$ cat src/rtl/video_timing_gen.sv
// rtl/video_timing_gen.sv - raster timing generator: position, data enable and sync for TMDS encoders
module video_timing_gen #(
  parameter int H_ACTIVE = 640,
  parameter int H_FRONT  = 16,
  parameter int H_SYNC   = 96,
  parameter int H_BACK   = 48,
  parameter int V_ACTIVE = 480,
  parameter int V_FRONT  = 10,
  parameter int V_SYNC   = 2,
  parameter int V_BACK   = 33,
  parameter int H_POL    = 0,
  parameter int V_POL    = 0,
  parameter int W        = 12
) (
  input  logic         clock,
  input  logic         reset,
  input  logic         ce,
  output logic         de,
  output logic         hsync,
  output logic         vsync,
  output logic [W-1:0] x,
  output logic [W-1:0] y,
  output logic         sof,
  output logic         sol
);

  localparam int H_TOTAL = H_ACTIVE + H_FRONT + H_SYNC + H_BACK;
  localparam int V_TOTAL = V_ACTIVE + V_FRONT + V_SYNC + V_BACK;

  // Reject timings the counters cannot represent, and empty segments
  if ((W < 1) || (W > 30) || (H_TOTAL > (1 << W) - 1) || (V_TOTAL > (1 << W) - 1)) begin : g_bad_width
    $error("video_timing_gen: H_TOTAL/V_TOTAL do not fit in W bits");
  end
  if ((H_ACTIVE < 1) || (H_FRONT < 1) || (H_SYNC < 1) || (H_BACK < 1) ||
      (V_ACTIVE < 1) || (V_FRONT < 1) || (V_SYNC < 1) || (V_BACK < 1)) begin : g_bad_segment
    $error("video_timing_gen: every timing segment must be at least one unit long");
  end

  localparam logic [W-1:0] LP_H_ACT   = W'(H_ACTIVE);
  localparam logic [W-1:0] LP_HS_BEG  = W'(H_ACTIVE + H_FRONT);
  localparam logic [W-1:0] LP_HS_END  = W'(H_ACTIVE + H_FRONT + H_SYNC);
  localparam logic [W-1:0] LP_H_LAST  = W'(H_TOTAL - 1);
  localparam logic [W-1:0] LP_V_ACT   = W'(V_ACTIVE);
  localparam logic [W-1:0] LP_VS_BEG  = W'(V_ACTIVE + V_FRONT);
  localparam logic [W-1:0] LP_VS_END  = W'(V_ACTIVE + V_FRONT + V_SYNC);
  localparam logic [W-1:0] LP_V_LAST  = W'(V_TOTAL - 1);
  localparam logic         LP_H_POL   = (H_POL != 0);
  localparam logic         LP_V_POL   = (V_POL != 0);

  // r_h/r_v address the next pixel to be emitted; outputs carry the pixel just consumed
  logic [W-1:0] r_h;
  logic [W-1:0] r_v;
  logic [W-1:0] r_x;
  logic [W-1:0] r_y;
  logic         r_de;
  logic         r_hsync;
  logic         r_vsync;
  logic         r_sof;
  logic         r_sol;

  logic         w_de;
  logic         w_hs_on;
  logic         w_vs_on;
  logic         w_h_last;
  logic         w_v_last;
  logic         w_h_zero;
  logic         w_v_zero;

  assign w_de     = (r_h < LP_H_ACT) && (r_v < LP_V_ACT);
  assign w_hs_on  = (r_h >= LP_HS_BEG) && (r_h < LP_HS_END);
  assign w_vs_on  = (r_v >= LP_VS_BEG) && (r_v < LP_VS_END);
  assign w_h_last = (r_h == LP_H_LAST);
  assign w_v_last = (r_v == LP_V_LAST);
  assign w_h_zero = (r_h == '0);
  assign w_v_zero = (r_v == '0);

  // Register the decode of the current position on each ce, then step the raster
  always_ff @(posedge clock) begin
    if (reset) begin
      r_h     <= '0;
      r_v     <= '0;
      r_x     <= '0;
      r_y     <= '0;
      r_de    <= 1'b0;
      r_hsync <= ~LP_H_POL;
      r_vsync <= ~LP_V_POL;
      r_sof   <= 1'b0;
      r_sol   <= 1'b0;
    end else if (ce) begin
      r_de    <= w_de;
      r_hsync <= w_hs_on ? LP_H_POL : ~LP_H_POL;
      r_vsync <= w_vs_on ? LP_V_POL : ~LP_V_POL;
      r_x     <= r_h;
      r_y     <= r_v;
      r_sol   <= w_h_zero;
      r_sof   <= w_h_zero && w_v_zero;
      if (w_h_last) begin
        r_h <= '0;
        r_v <= w_v_last ? '0 : r_v + 1'b1;
      end else begin
        r_h <= r_h + 1'b1;
      end
    end else begin
      // Strobes last one clock; levels and counters hold
      r_sof <= 1'b0;
      r_sol <= 1'b0;
    end
  end

  assign de    = r_de;
  assign hsync = r_hsync;
  assign vsync = r_vsync;
  assign x     = r_x;
  assign y     = r_y;
  assign sof   = r_sof;
  assign sol   = r_sol;

endmodule

$ cat config.mk
export PLATFORM = ihp-sg13g2
export DESIGN_NAME = video_timing_gen
export DESIGN_NICKNAME = d
export VERILOG_FILES = /design/src/rtl/video_timing_gen.sv
export SDC_FILE = /design/constraint.sdc
export NUM_CORES = 1
export LEC_CHECK = 0
export BUFFER_PORTS_ARGS = -buffer_cell sg13g2_buf_2
export CAP_MARGIN = 0
export CORE_MARGIN = 25
export CORE_UTILIZATION = 45
export CTS_BUF_LIST = sg13g2_buf_4 sg13g2_buf_8
export DETAILED_ROUTE_END_ITERATION = 12
export GPL_ROUTABILITY_DRIVEN = 0
export GPL_TIMING_DRIVEN = 0
export HOLD_SLACK_MARGIN = 0.15
export PLACE_DENSITY = 0.66
export SLEW_MARGIN = 10
export SYNTH_ARGS = -nofsm -noshare
export SYNTH_HDL_FRONTEND = slang
export SYNTH_SLANG_ARGS = --single-unit
$ cat constraint.sdc
create_clock -name clock -period 1.33 [get_ports clock]
set_input_delay 0.133 -clock clock [delete_from_list [all_inputs] [get_ports clock]]
set_output_delay 0.133 -clock clock [all_outputs]
set_load 0.01 [all_outputs]
Yosys cells after proc, flatten, opt, wreduce, memory -nomap -nowiden
Index checks and enable logic that the tools add are counted.
{"block": "totals", "regBits": 53, "elab_cells": 32, "input_bits": 3, "output_inout_bits": 29}
{"block": "classes", "n_lt_le_gt_ge": 6, "addsub": 2, "reduce_logical": 8, "mux": 4, "n_eq_ne": 2, "bitwise_logic": 1}
{"operator": "$add 12x1->12 const B", "n": 2}
{"operator": "$eq 12x10->1 const B", "n": 2}
{"operator": "$logic_not 12->1", "n": 2}
{"operator": "$lt 12x10->1 const B", "n": 2}
{"operator": "$lt 12x9->1 const B", "n": 2}
{"operator": "$mux 12", "n": 2}
{"operator": "$ge 12x10->1 const B", "n": 1}
{"operator": "$ge 12x9->1 const B", "n": 1}
{"operator": "$logic_and 1x1->1", "n": 4}
{"operator": "$mux 1", "n": 2}
{"operator": "$reduce_and 2->1", "n": 1}
{"operator": "$reduce_or 2->1", "n": 1}
{"operator": "$not 1->1", "n": 1}

Depth between registers and ports, before layout
Gate-level depths: netlist (run 1).
{"block": "depth", "word_depth": 3, "ltp_mapped": 6, "depth_no_buf": 4}

Least setup slack after synthesis (run 1)
Ideal clock, no wire load.
{"block": "synth_path", "path_kind": "reg-to-reg", "start": "register r_h[1]", "end": "register r_v[1]", "setup_ns": 0.122, "n_path_buf": 0, "path_stages_with_launch": 5, "slack_ns": 0.101, "arrival_ns": 1.107, "period_less_slack_ns": 1.229, "required_ns": 1.208, "cell_sequence": "dfrbpq_1 > nand4_1 > nor4_2 > and2_1 > mux2_1"}
{"block": "synth_via", "elab_chain_len": 2}
{"element": "from (decl)", "line_no": "51", "source": "logic [W-1:0] r_h;"}
{"element": "from (signal assigned)", "line_no": "101", "source": "r_h <= r_h + 1'b1;"}
{"element": "$eq 12x10->1", "line_no": "72", "source": "assign w_h_last = (r_h == LP_H_LAST);"}
{"element": "$reduce_and 2->1 (no source line)"}
{"element": "to (signal assigned)", "line_no": "99", "source": "r_v <= w_v_last ? '0 : r_v + 1'b1;"}
{"element": "to (decl)", "line_no": "52", "source": "logic [W-1:0] r_v;"}
Every way passes these cells.
A chain may end at the register's enable or synchronous reset.

Final worst setup path (run 1)
{"block": "layout_path", "start": "input ce", "end": "register r_v[1]"}
{"block": "layout_via", "elab_chain_len": 1}
{"element": "from (decl)", "line_no": "17", "source": "input logic ce,"}
{"element": "$reduce_and 2->1 (no source line)"}
Every way passes these cells.

==> metrics.yaml, run 1 <==
clock_path_buffers: 2
post_synth_top_area_share_pct: 55.0
slew_viol_final: 0
min_delay_src: "reset"
run_status: "complete, no violations"
detail_route.iter0.violations: 146
crit_path_start_kind: "input pin"
power_density_nw_per_um2: 494
pins_over_their_fanout_limit: 0
grt_overflow: 0
netlist.top_cell.by_area: "dfrbpq_1"
postSynthAreaPerCell_um2: 16.9
count_of_standard_cell_rows: 26
worst_hold_slack_ns: 0.170
areaGrowthSynthToFinish_pct: 22.5
cts_root_buf: "buf_4"
min_to: "hsync$_SDFFE_PP1P_"
final_nets: 403
ys_ff_latch: 53
floorplan.core_area_um2: 10000
total_power_mw: 2.86
p_leak_nw: 277
drv.max_cap_violation_count: 0
ctsHtreeMaxLevel: 3
yosysWarnings: 1
inserted_clock_buffers: 9
grt_use_metal3_pct: 8.46
post-synth-top-count-cell: "nand2_1"
initial_utilization_pct: 47.2
fmax_ghz: 0.770
grt_most_used_layer: "Metal2"
num_ports: 32
post_synth_num_cell_types: 29
firstDrtPassIters: 4
post_layout_nonfiller_instances: 401
cp_data_arrival_time_ns: 1.42
insertedDiodeCount: 0
synth_top_cells_by_count: "nand2_1, dfrbpq_1, a21oi_1, nor2_1, buf_1"
setup.worst_path.class: "input pin to flip-flop"
viasPerCell: 5.39
r2r_start: "r_h[8]$_SDFFE_PP0P_"
final.min_clock_period_ns: 1.30
port_buffers: 31
detailed_route_drc_error_count: 0
well_tap_count: 0
hpwlAfterDp_um: 6750
multi_input_area_um2: 1970
yosysSeqAreaShare_pct: 55.0
grt_max_degree: 9
placed_instances: 377
tritoncts: "built"
report.final.hold_viol_count: 0
globalRoutemetal2Util_pct: 13.3
timing.max_slew.rel_slack_pct: 90.2
final_core_utilization_pct: 57.8
grtUsageTotal_pct: 5.30
clock_latency_ns: 0.24
pin_slew_with_the_least_headroom_to_its_limit_ns: 0.246
grt_util_metal4_pct: 0
finalSetupViolCount: 0
worst_hold_path.num_cells: 3
drt.antenna.violating_nets: 0
routed_wirelength_um: 8940
power.ir.vdd_worst_uv: 3960
critPathCaptureType: "flip-flop"
ff2ff_path_depth: 8
fp.dieH_um: 152
antenna_violations_before_repair: 0
min_period_over_period_pct: 97.7
die_area_um2: 23200
wl_per_cell_um: 22.3
crit_path_max_fanout: 6
synthFlopType: "dfrbpq_1"
fp.dieW_um: 152
clock_sinks: 53
fin_skew_ns: 0.00461
synth.cell_area_um2: 4720
synth_top_cells_by_area: "dfrbpq_1, nand2_1, a21oi_1"
grt_first_pass_wirelength_um: 14100
layout-drive-gt1-share_pct: 13.0
crit_path_required_time_ns: 1.45
hold_path_class: "input pin to flip-flop"
routed-via-count: 2160
rrSetupSlack_ns: 0.07
critical_path.reg2reg.endpoint: "r_v[1]$_SDFFE_PP0P_"
worst_setup_hold_path_clk_slew_ns: 0.05
synth_cells: 280
final.fill_count: 592
layout.area.seq_um2: 2600
grt_pass1_vias: 2255
layout make-up:
cell class / count / share of cell area [%]
inverter: 5 / 0.471
clock buffer: 9 / 2.26
sequential: 53 / 44.9
tie: 53 / 6.66
timing repair buffer: 58 / 9.42
multi-input combinational: 205 / 34.1
clock inverter: 3 / 0.283
buffer: 15 / 1.92
power by group:
group,total [mW],internal [mW],switching [mW]
logic,0.0968,0.0296,0.0672
registers,2.16,2.16,0.00838
clock network,0.595,0.256,0.338
total,2.86,2.44,0.414
how the worst max path moves through the flow:
stage / endpoint / from
5_1_grt: r_v[1]$_SDFFE_PP0P_ / r_h[8]$_SDFFE_PP0P_
3_3_place_gp: r_v[1]$_SDFFE_PP0P_ / r_h[1]$_SDFFE_PP0P_
2_1_floorplan: r_v[1]$_SDFFE_PP0P_ / r_h[1]$_SDFFE_PP0P_
6_report: r_v[1]$_SDFFE_PP0P_ / ce
4_1_cts: r_v[4]$_SDFFE_PP0P_ / ce
3_5_place_dp: r_v[1]$_SDFFE_PP0P_ / r_h[1]$_SDFFE_PP0P_
cell families after synthesis:
group | count (synthesis) | share of synthesized area [%]
muxes | 7 | 2.69
and+or+nand+nor | 149 | 28.2
buffers and inverters | 21 | 3.11
DFF | 53 | 55.0
xor gates and xnor gates | 11 | 3.38
other | 1 | 0.154
AOI/OAI and AO/OA | 38 | 7.46
stage by stage:
step / setup TNS, ns / area, um^2 / worst slack, ns
floorplan: 0 / 5100 / 0.101
detailed placement: -1.26 / 5480 / -0.110
global route: -0.00947 / 5780 / -0.00947
global placement: -0.575 / 5380 / -0.108
finish: 0 / 5780 / 0.0310
CTS: 0 / 5730 / 0.00821
sequential cells by signal, indices dropped and copies added, names as in the netlist:
| register | cells |
|---|---|
| de | 1 |
| sof | 1 |
| hsync | 1 |
| r_v | 12 |
| x | 12 |
| r_h | 12 |
| sol | 1 |
| vsync | 1 |
| y | 12 |
routing by layer:
| metal | wire length, um | part of all wire (%) |
|---|---|---|
| Metal5 | 0 | 0 |
| Metal4 | 169 | 1.9 |
| Metal3 | 4000 | 45 |
| Metal2 | 4770 | 53 |
cell usage in the layout, fill, tap and decap left out, types with 2 or more instances in the layout:
cell / instances
a21oi_1: 28
and2_1: 5
and3_1: 2
and4_1: 5
buf_1: 32
buf_2: 34
buf_4: 13
dfrbpq_1: 53
dlygate4sd3_1: 2
inv_1: 8
mux2_1: 7
nand2_1: 58
nand3_1: 9
nand3b_1: 2
nand4_1: 11
nor2_1: 27
nor2b_1: 7
nor3_1: 8
nor4_1: 4
nor4_2: 2
o21ai_1: 8
or3_1: 2
or4_1: 3
or4_2: 2
tiehi: 53
xnor2_1: 4
xor2_1: 7
worst max-delay path, cell delays in order:
cell,delay [ns]
dlygate4sd3_1,0.36
buf_4,0.11
nand4_1,0.12
buf_4,0.12
nor4_2,0.19
buf_1,0.12
and2_1,0.11
mux2_1,0.16
repair_timing:
| item | CTS | global route |
|---|---|---|
| hold buffers | 2 | 0 |
| pin swaps | 4 | 3 |
| endpoints found under the hold margin | 2 | 0 |
| setup buffers | 7 | 4 |
| setup endpoints to repair | 12 | 17 |
| gates resized for setup | 3 | 5 |
Power figures use the tool's default switching activity.
==> inputs of run 2 (changes only) <==
CELL_PAD_IN_SITES_DETAIL_PLACEMENT = 0   (was default)
CELL_PAD_IN_SITES_GLOBAL_PLACEMENT = 2   (was default)
CORE_UTILIZATION = 40   (was 45)
PLACE_DENSITY = default   (was 0.66)
PLACE_DENSITY_LB_ADDON = 0.1   (was default)
==> run 2 against run 1 <==
- via count grew 1.5%
- first-iteration DRC count shrank 29%
- largest power group unchanged
- global-route usage shrank 0.12 points
- setup slack gained 0.020 ns
- combinational power shrank 2%
- largest cell class unchanged
- sequential power is essentially flat
- non-clock buffer count shrank 2
==> metrics.yaml, run 2 (same netlist as run 1, synthesis figures left out) <==
final_core_utilization_pct: 50.4
firstDrtPassIters: 4
timing.critical_path.max_delay_family: "buffers and inverters"
fin_skew_ns: 0.00551
tritoncts: "built"
grt_pass1_vias: 2309
most-common-layout-cells: "nand2_1, tiehi, dfrbpq_1, buf_2, buf_1"
ctsHtreeMaxLevel: 3
well_tap_count: 0
antenna_violations_before_repair: 0
grt_max_degree: 9
rsz0062_at_grt: "true"
totalNegativeSetupSlack_ns: 0
ff2ff_path_depth: 9
report.final.hold_viol_count: 0
fp.dieW_um: 159
crit_path_start_kind: "flip-flop"
detailed_place.area_um2: 5480
grt_overflow: 0
port_buffers: 31
preCtsSetupSlack_ns: -0.180
viasPerCell: 5.49
min_period_over_period_pct: 96.2
grtUsageTotal_pct: 5.19
wirelength_metal2_um: 4510
critical_path.reg2reg.endpoint: "r_v[7]$_SDFFE_PP0P_"
floorplan.core_area_um2: 11400
placed_instances: 377
wl_per_cell_um: 23.4
count_of_standard_cell_rows: 28
clock_latency_ns: 0.24
slew_viol_final: 0
final_nets: 401
detail_route.iter0.violations: 103
worst_setup_hold_path_clk_slew_ns: 0.05
final_critical_path_setup_slack_ns: 0.0509
routed_wirelength_um: 9320
r2r_start: "r_h[8]$_SDFFE_PP0P_"
cp_data_arrival_time_ns: 1.40
crit_path_required_time_ns: 1.45
power.ir.vdd_worst_uv: 7970
post_layout_nonfiller_instances: 399
dr_wl_metal4_um: 136
clock_sinks: 53
areaGrowthSynthToFinish_pct: 22.1
layout-drive-gt1-share_pct: 14.0
rrSetupSlack_ns: 0.05
critPathCaptureType: "flip-flop"
num_ports: 32
cts_root_buf: "buf_4"
grt_first_pass_wirelength_um: 14900
worst_hold_path.num_cells: 3
fmax_ghz: 0.782
p_leak_nw: 371
timing.max_slew.rel_slack_pct: 89.6
die_area_um2: 25200
routed-via-count: 2192
setup.worst_path.start: "r_h[8]$_SDFFE_PP0P_"
critical_path_buf_inv_count: 5
pins_over_their_fanout_limit: 0
hold_path_class: "input pin to flip-flop"
wl_metal3_um: 4670
fp.dieH_um: 159
cpPeakStageDelay_ns: 0.18
min_delay_src: "reset"
run_status: "complete, no violations"
power_density_nw_per_um2: 496
critical_path.cell_chain: "buf_2, buf_8, nand3b_1, buf_1, buf_1, nor4_2, buf_2, nand4_1, mux2_1"
inserted_clock_buffers: 9
drv.max_cap_violation_count: 0
setup.worst_path.class: "flip-flop to flip-flop"
initial_utilization_pct: 41.3
min_to: "sol$_SDFF_PP0_"
most_common_library_cell_in_the_layout_ignoring_fill_and_taps: "nand2_1"
pin_slew_with_the_least_headroom_to_its_limit_ns: 0.260
clock_path_buffers: 2
drt.antenna.violating_nets: 0
final_area_um2: 5760
hpwlAfterDp_um: 7120
insertedDiodeCount: 0
final.min_clock_period_ns: 1.28
crit_path_top_delay_cell: "dfrbpq_1"
detailed_route_drc_error_count: 0
crit_path_max_fanout: 8
finalSetupViolCount: 0
[run 2: worst min-delay path, stage by stage]
cell,delay (ns)
buf_2,0.07
nor4_1,0.04
and4_1,0.11
[run 2: stage by stage]
| stage | power, mW | hold slack [ns] |
|---|---|---|
| 2_1_floorplan | 2.25 | 0.261 |
| 3_3_place_gp | 2.28 | 0.293 |
| 3_5_place_dp | 2.29 | 0.295 |
| 4_1_cts | 2.89 | 0.151 |
| 5_1_grt | 2.96 | 0.152 |
| 6_report | 2.86 | 0.153 |
[run 2: repair_timing]
action | CTS | global route
hold buffers | 1 | 0
resized for setup | 2 | 11
setup endpoints to repair | 12 | 15
setup buffers | 9 | 2
gates cloned | 0 | 0
pin swaps | 4 | 2
hold endpoints to repair | 1 | 0
[run 2: area by class of cell]
class	count	area (um^2)
Buffer	14	103
Sequential cell	53	2600
Multi-Input combinational cell	205	1970
Clock inverter	3	16.3
Inverter	5	27.2
Fill cell	690	5670
Timing Repair Buffer	57	526
Clock buffer	9	131
Tie cell	53	385
[run 2: worst max path at each step]
stage                                      to  slack [ns]  cells past startpoint
after detailed placement  r_v[1]$_SDFFE_PP0P_       -0.18                      4
after global placement    r_v[1]$_SDFFE_PP0P_       -0.16                      4
final                     r_v[7]$_SDFFE_PP0P_        0.05                      9
after global routing      r_v[3]$_SDFFE_PP0P_      -0.007                      6
after floorplan           r_v[1]$_SDFFE_PP0P_        0.10                      4
after CTS                 r_v[1]$_SDFFE_PP0P_        0.01                      7
[run 2: report_power, final]
group | switching [mW] | internal, mW
Clock | 0.344 | 0.257
Combinational | 0.0680 | 0.0271
Sequential | 0.00756 | 2.16
Total | 0.419 | 2.44
[run 2: per-layer routing]
| layer | track usage, % | share of wire, % |
|---|---|---|
| Metal2 | 11.6 | 48 |
| Metal3 | 9.33 | 50 |
| Metal4 | 0 | 1.5 |
| Metal5 | 0 | 0.032 |
==> inputs of run 3 (changes only) <==
ABC_AREA = 1   (was default)
CORE_UTILIZATION = 39   (was 40)
==> run 3 against run 2 <==
- synthesized area shrank 6.0%
- wire length shrank 3.8%
- die area is 2.5% lower
- count of clock-buffer cells in the layout is the same
- flip-flop and latch count stayed put
- utilization fell by 0.61 points
- clock skew about the same
- cell area is 6.4% lower
- setup slack improved by 0.055 ns
- largest cell class unchanged
- largest power group unchanged
==> metrics.yaml, run 3 <==
floorplan.core_area_um2: 10800
synth_cells: 272
fp.dieH_um: 157
wirelength_metal2_um: 4570
viasPerCell: 5.28
yosysSeqAreaShare_pct: 58.5
post_synth_top_area_share_pct: 58.5
detail_route.iter0.violations: 76
antenna_violations_before_repair: 0
fin_skew_ns: 0.00591
crit_path_max_fanout: 8
clock_sinks: 53
areaGrowthSynthToFinish_pct: 21.6
count_of_standard_cell_rows: 27
post-synth-top-count-cell: "dfrbpq_1"
total_power_mw: 2.97
layout-drive-gt1-share_pct: 16.0
hpwlAfterDp_um: 7060
dr_wl_metal4_um: 36
final_area_um2: 5390
drv.max_cap_violation_count: 0
clock_path_buffers: 2
netlist.top_cell.by_area: "dfrbpq_1"
report.final.hold_viol_count: 0
die_area_um2: 24500
detailed_place.area_um2: 5160
yosysWarnings: 1
fmax_ghz: 0.817
power_density_nw_per_um2: 550
power.ir.vdd_worst_uv: 5100
firstDrtPassIters: 4
grt_first_pass_wirelength_um: 13900
final.fill_count: 651
most-common-layout-cells: "tiehi, dfrbpq_1, a21oi_1, inv_1, buf_2"
cts_root_buf: "buf_4"
grtUsageTotal_pct: 5.22
synth.cell_area_um2: 4440
ctsHtreeMaxLevel: 3
grt_overflow: 0
final_core_utilization_pct: 49.8
port_buffers: 30
synthFlopType: "dfrbpq_1"
wl_metal3_um: 4360
crit_path_top_delay_cell: "dfrbpq_1"
critical_path.cell_chain: "nand2_2, nor2_2, nand3_1, nor2_2, buf_8, buf_2, nand3_1, nand2_1, nand2_1, nor2b_2"
totalNegativeSetupSlack_ns: 0
postSynthAreaPerCell_um2: 16.3
critPathCaptureType: "flip-flop"
clock_latency_ns: 0.24
well_tap_count: 0
grt_pass1_vias: 2113
run_status: "complete, no violations"
insertedDiodeCount: 0
detailed_route_drc_error_count: 0
synth_top_cells_by_count: "dfrbpq_1, a21oi_1, inv_1, nand2_1, o21ai_1"
hold_path_class: "flip-flop to flip-flop"
routed_wirelength_um: 8960
most_common_library_cell_in_the_layout_ignoring_fill_and_taps: "tiehi"
pin_slew_with_the_least_headroom_to_its_limit_ns: 0.247
timing.max_slew.rel_slack_pct: 90.2
final.min_clock_period_ns: 1.22
finalSetupViolCount: 0
initial_utilization_pct: 41.0
slew_viol_final: 0
worst_setup_hold_path_clk_slew_ns: 0.05
routed-via-count: 2016
grt_max_degree: 9
fp.dieW_um: 157
cpPeakStageDelay_ns: 0.22
crit_path_start_kind: "flip-flop"
pins_over_their_fanout_limit: 0
cp_data_arrival_time_ns: 1.35
min_period_over_period_pct: 92.0
inserted_clock_buffers: 9
wl_per_cell_um: 23.5
crit_path_required_time_ns: 1.46
num_ports: 32
drt.antenna.violating_nets: 0
setup.worst_path.class: "flip-flop to flip-flop"
rsz0062_at_grt: "false"
tritoncts: "built"
final_nets: 384
post_layout_nonfiller_instances: 382
placed_instances: 364
p_leak_nw: 360
synth_top_cells_by_area: "dfrbpq_1, a21oi_1, o21ai_1"
post_synth_num_cell_types: 23
ys_ff_latch: 53
-- run 3: changes by cell type after synthesis, moves of 5 or more --
cell and change:
a21oi_1 +11, nand4_1 -5, nor3_1 +7, mux2_1 -7, buf_1 -5, xor2_1 -7
inv_1 +28, and4_1 -5, o21ai_1 +20, nand2_1 -28
-- run 3: critical path, delay by kind of cell, from the launching register on --
family        cells  cell delay [ns]
flops             1             0.22
buf+inv           2             0.21
simple gates      8             0.69
-- run 3: cell families (layout without fill, tap and decap cells) --
logic type	after synthesis	count (layout)	share of synthesized area (%)
AOI/OAI and AO/OA	67	67	13.7
DFF	53	53	58.5
other	1	53	0.164
buffers and inverters	46	104	6.99
and+or+nand+nor	105	105	20.6
-- run 3: layout make-up --
type,count,area (um^2),area share [%]
Tie cell,53,385,7.13
Multi-Input combinational cell,172,1540,28.6
Clock inverter,3,16.3,0.303
Timing Repair Buffer,46,410,7.60
Sequential cell,53,2600,48.2
Inverter,35,198,3.67
Buffer,11,112,2.09
Clock buffer,9,131,2.42
-- run 3: repair_timing --
action                                 CTS  global route
hold buffers                             2             0
endpoints found under the hold margin    7             0
setup endpoints to repair                6            20
pin swaps                                0             2
setup buffers                            1             3
resized for setup                        1             7
gates cloned                             0             0
-- run 3: worst paths after layout --
| path | startpoint | endpoint | slack, ns | depth (start not counted) |
|---|---|---|---|---|
| max | r_h[1]$_SDFFE_PP0P_ | r_v[11]$_SDFFE_PP0P_ | 0.11 | 10 |
| min | x[8]$_SDFFE_PP0P_ | x[8]$_SDFFE_PP0P_ | 0.31 | 2 |
| max reg2reg | r_h[1]$_SDFFE_PP0P_ | r_v[11]$_SDFFE_PP0P_ | 0.11 | 10 |
| min reg2reg | x[8]$_SDFFE_PP0P_ | x[8]$_SDFFE_PP0P_ | 0.31 | 2 |
-- run 3: where the power goes --
part           internal (mW)  switching [mW]
Sequential              2.19          0.0144
Combinational         0.0536          0.0991
Clock                  0.257           0.351
-- run 3: metrics by stage --
| stage | worst slack, ns | hold WS (ns) |
|---|---|---|
| after global routing | 0.00475 | 0.325 |
| after detailed placement | -0.0243 | 0.292 |
| after CTS | 0.0379 | 0.311 |
| after global placement | 0.148 | 0.283 |
| after floorplan | 0.333 | 0.240 |
| final | 0.106 | 0.306 |
-- run 3: metal layers --
metal / vias to the layer above / GRT usage, % / share of wire, %
Metal4: 0 / 0 / 0.40
Metal1: 1116 / - / -
Metal3: 19 / 9.11 / 49
Metal5: - / 0 / 0
Metal2: 881 / 12.1 / 51
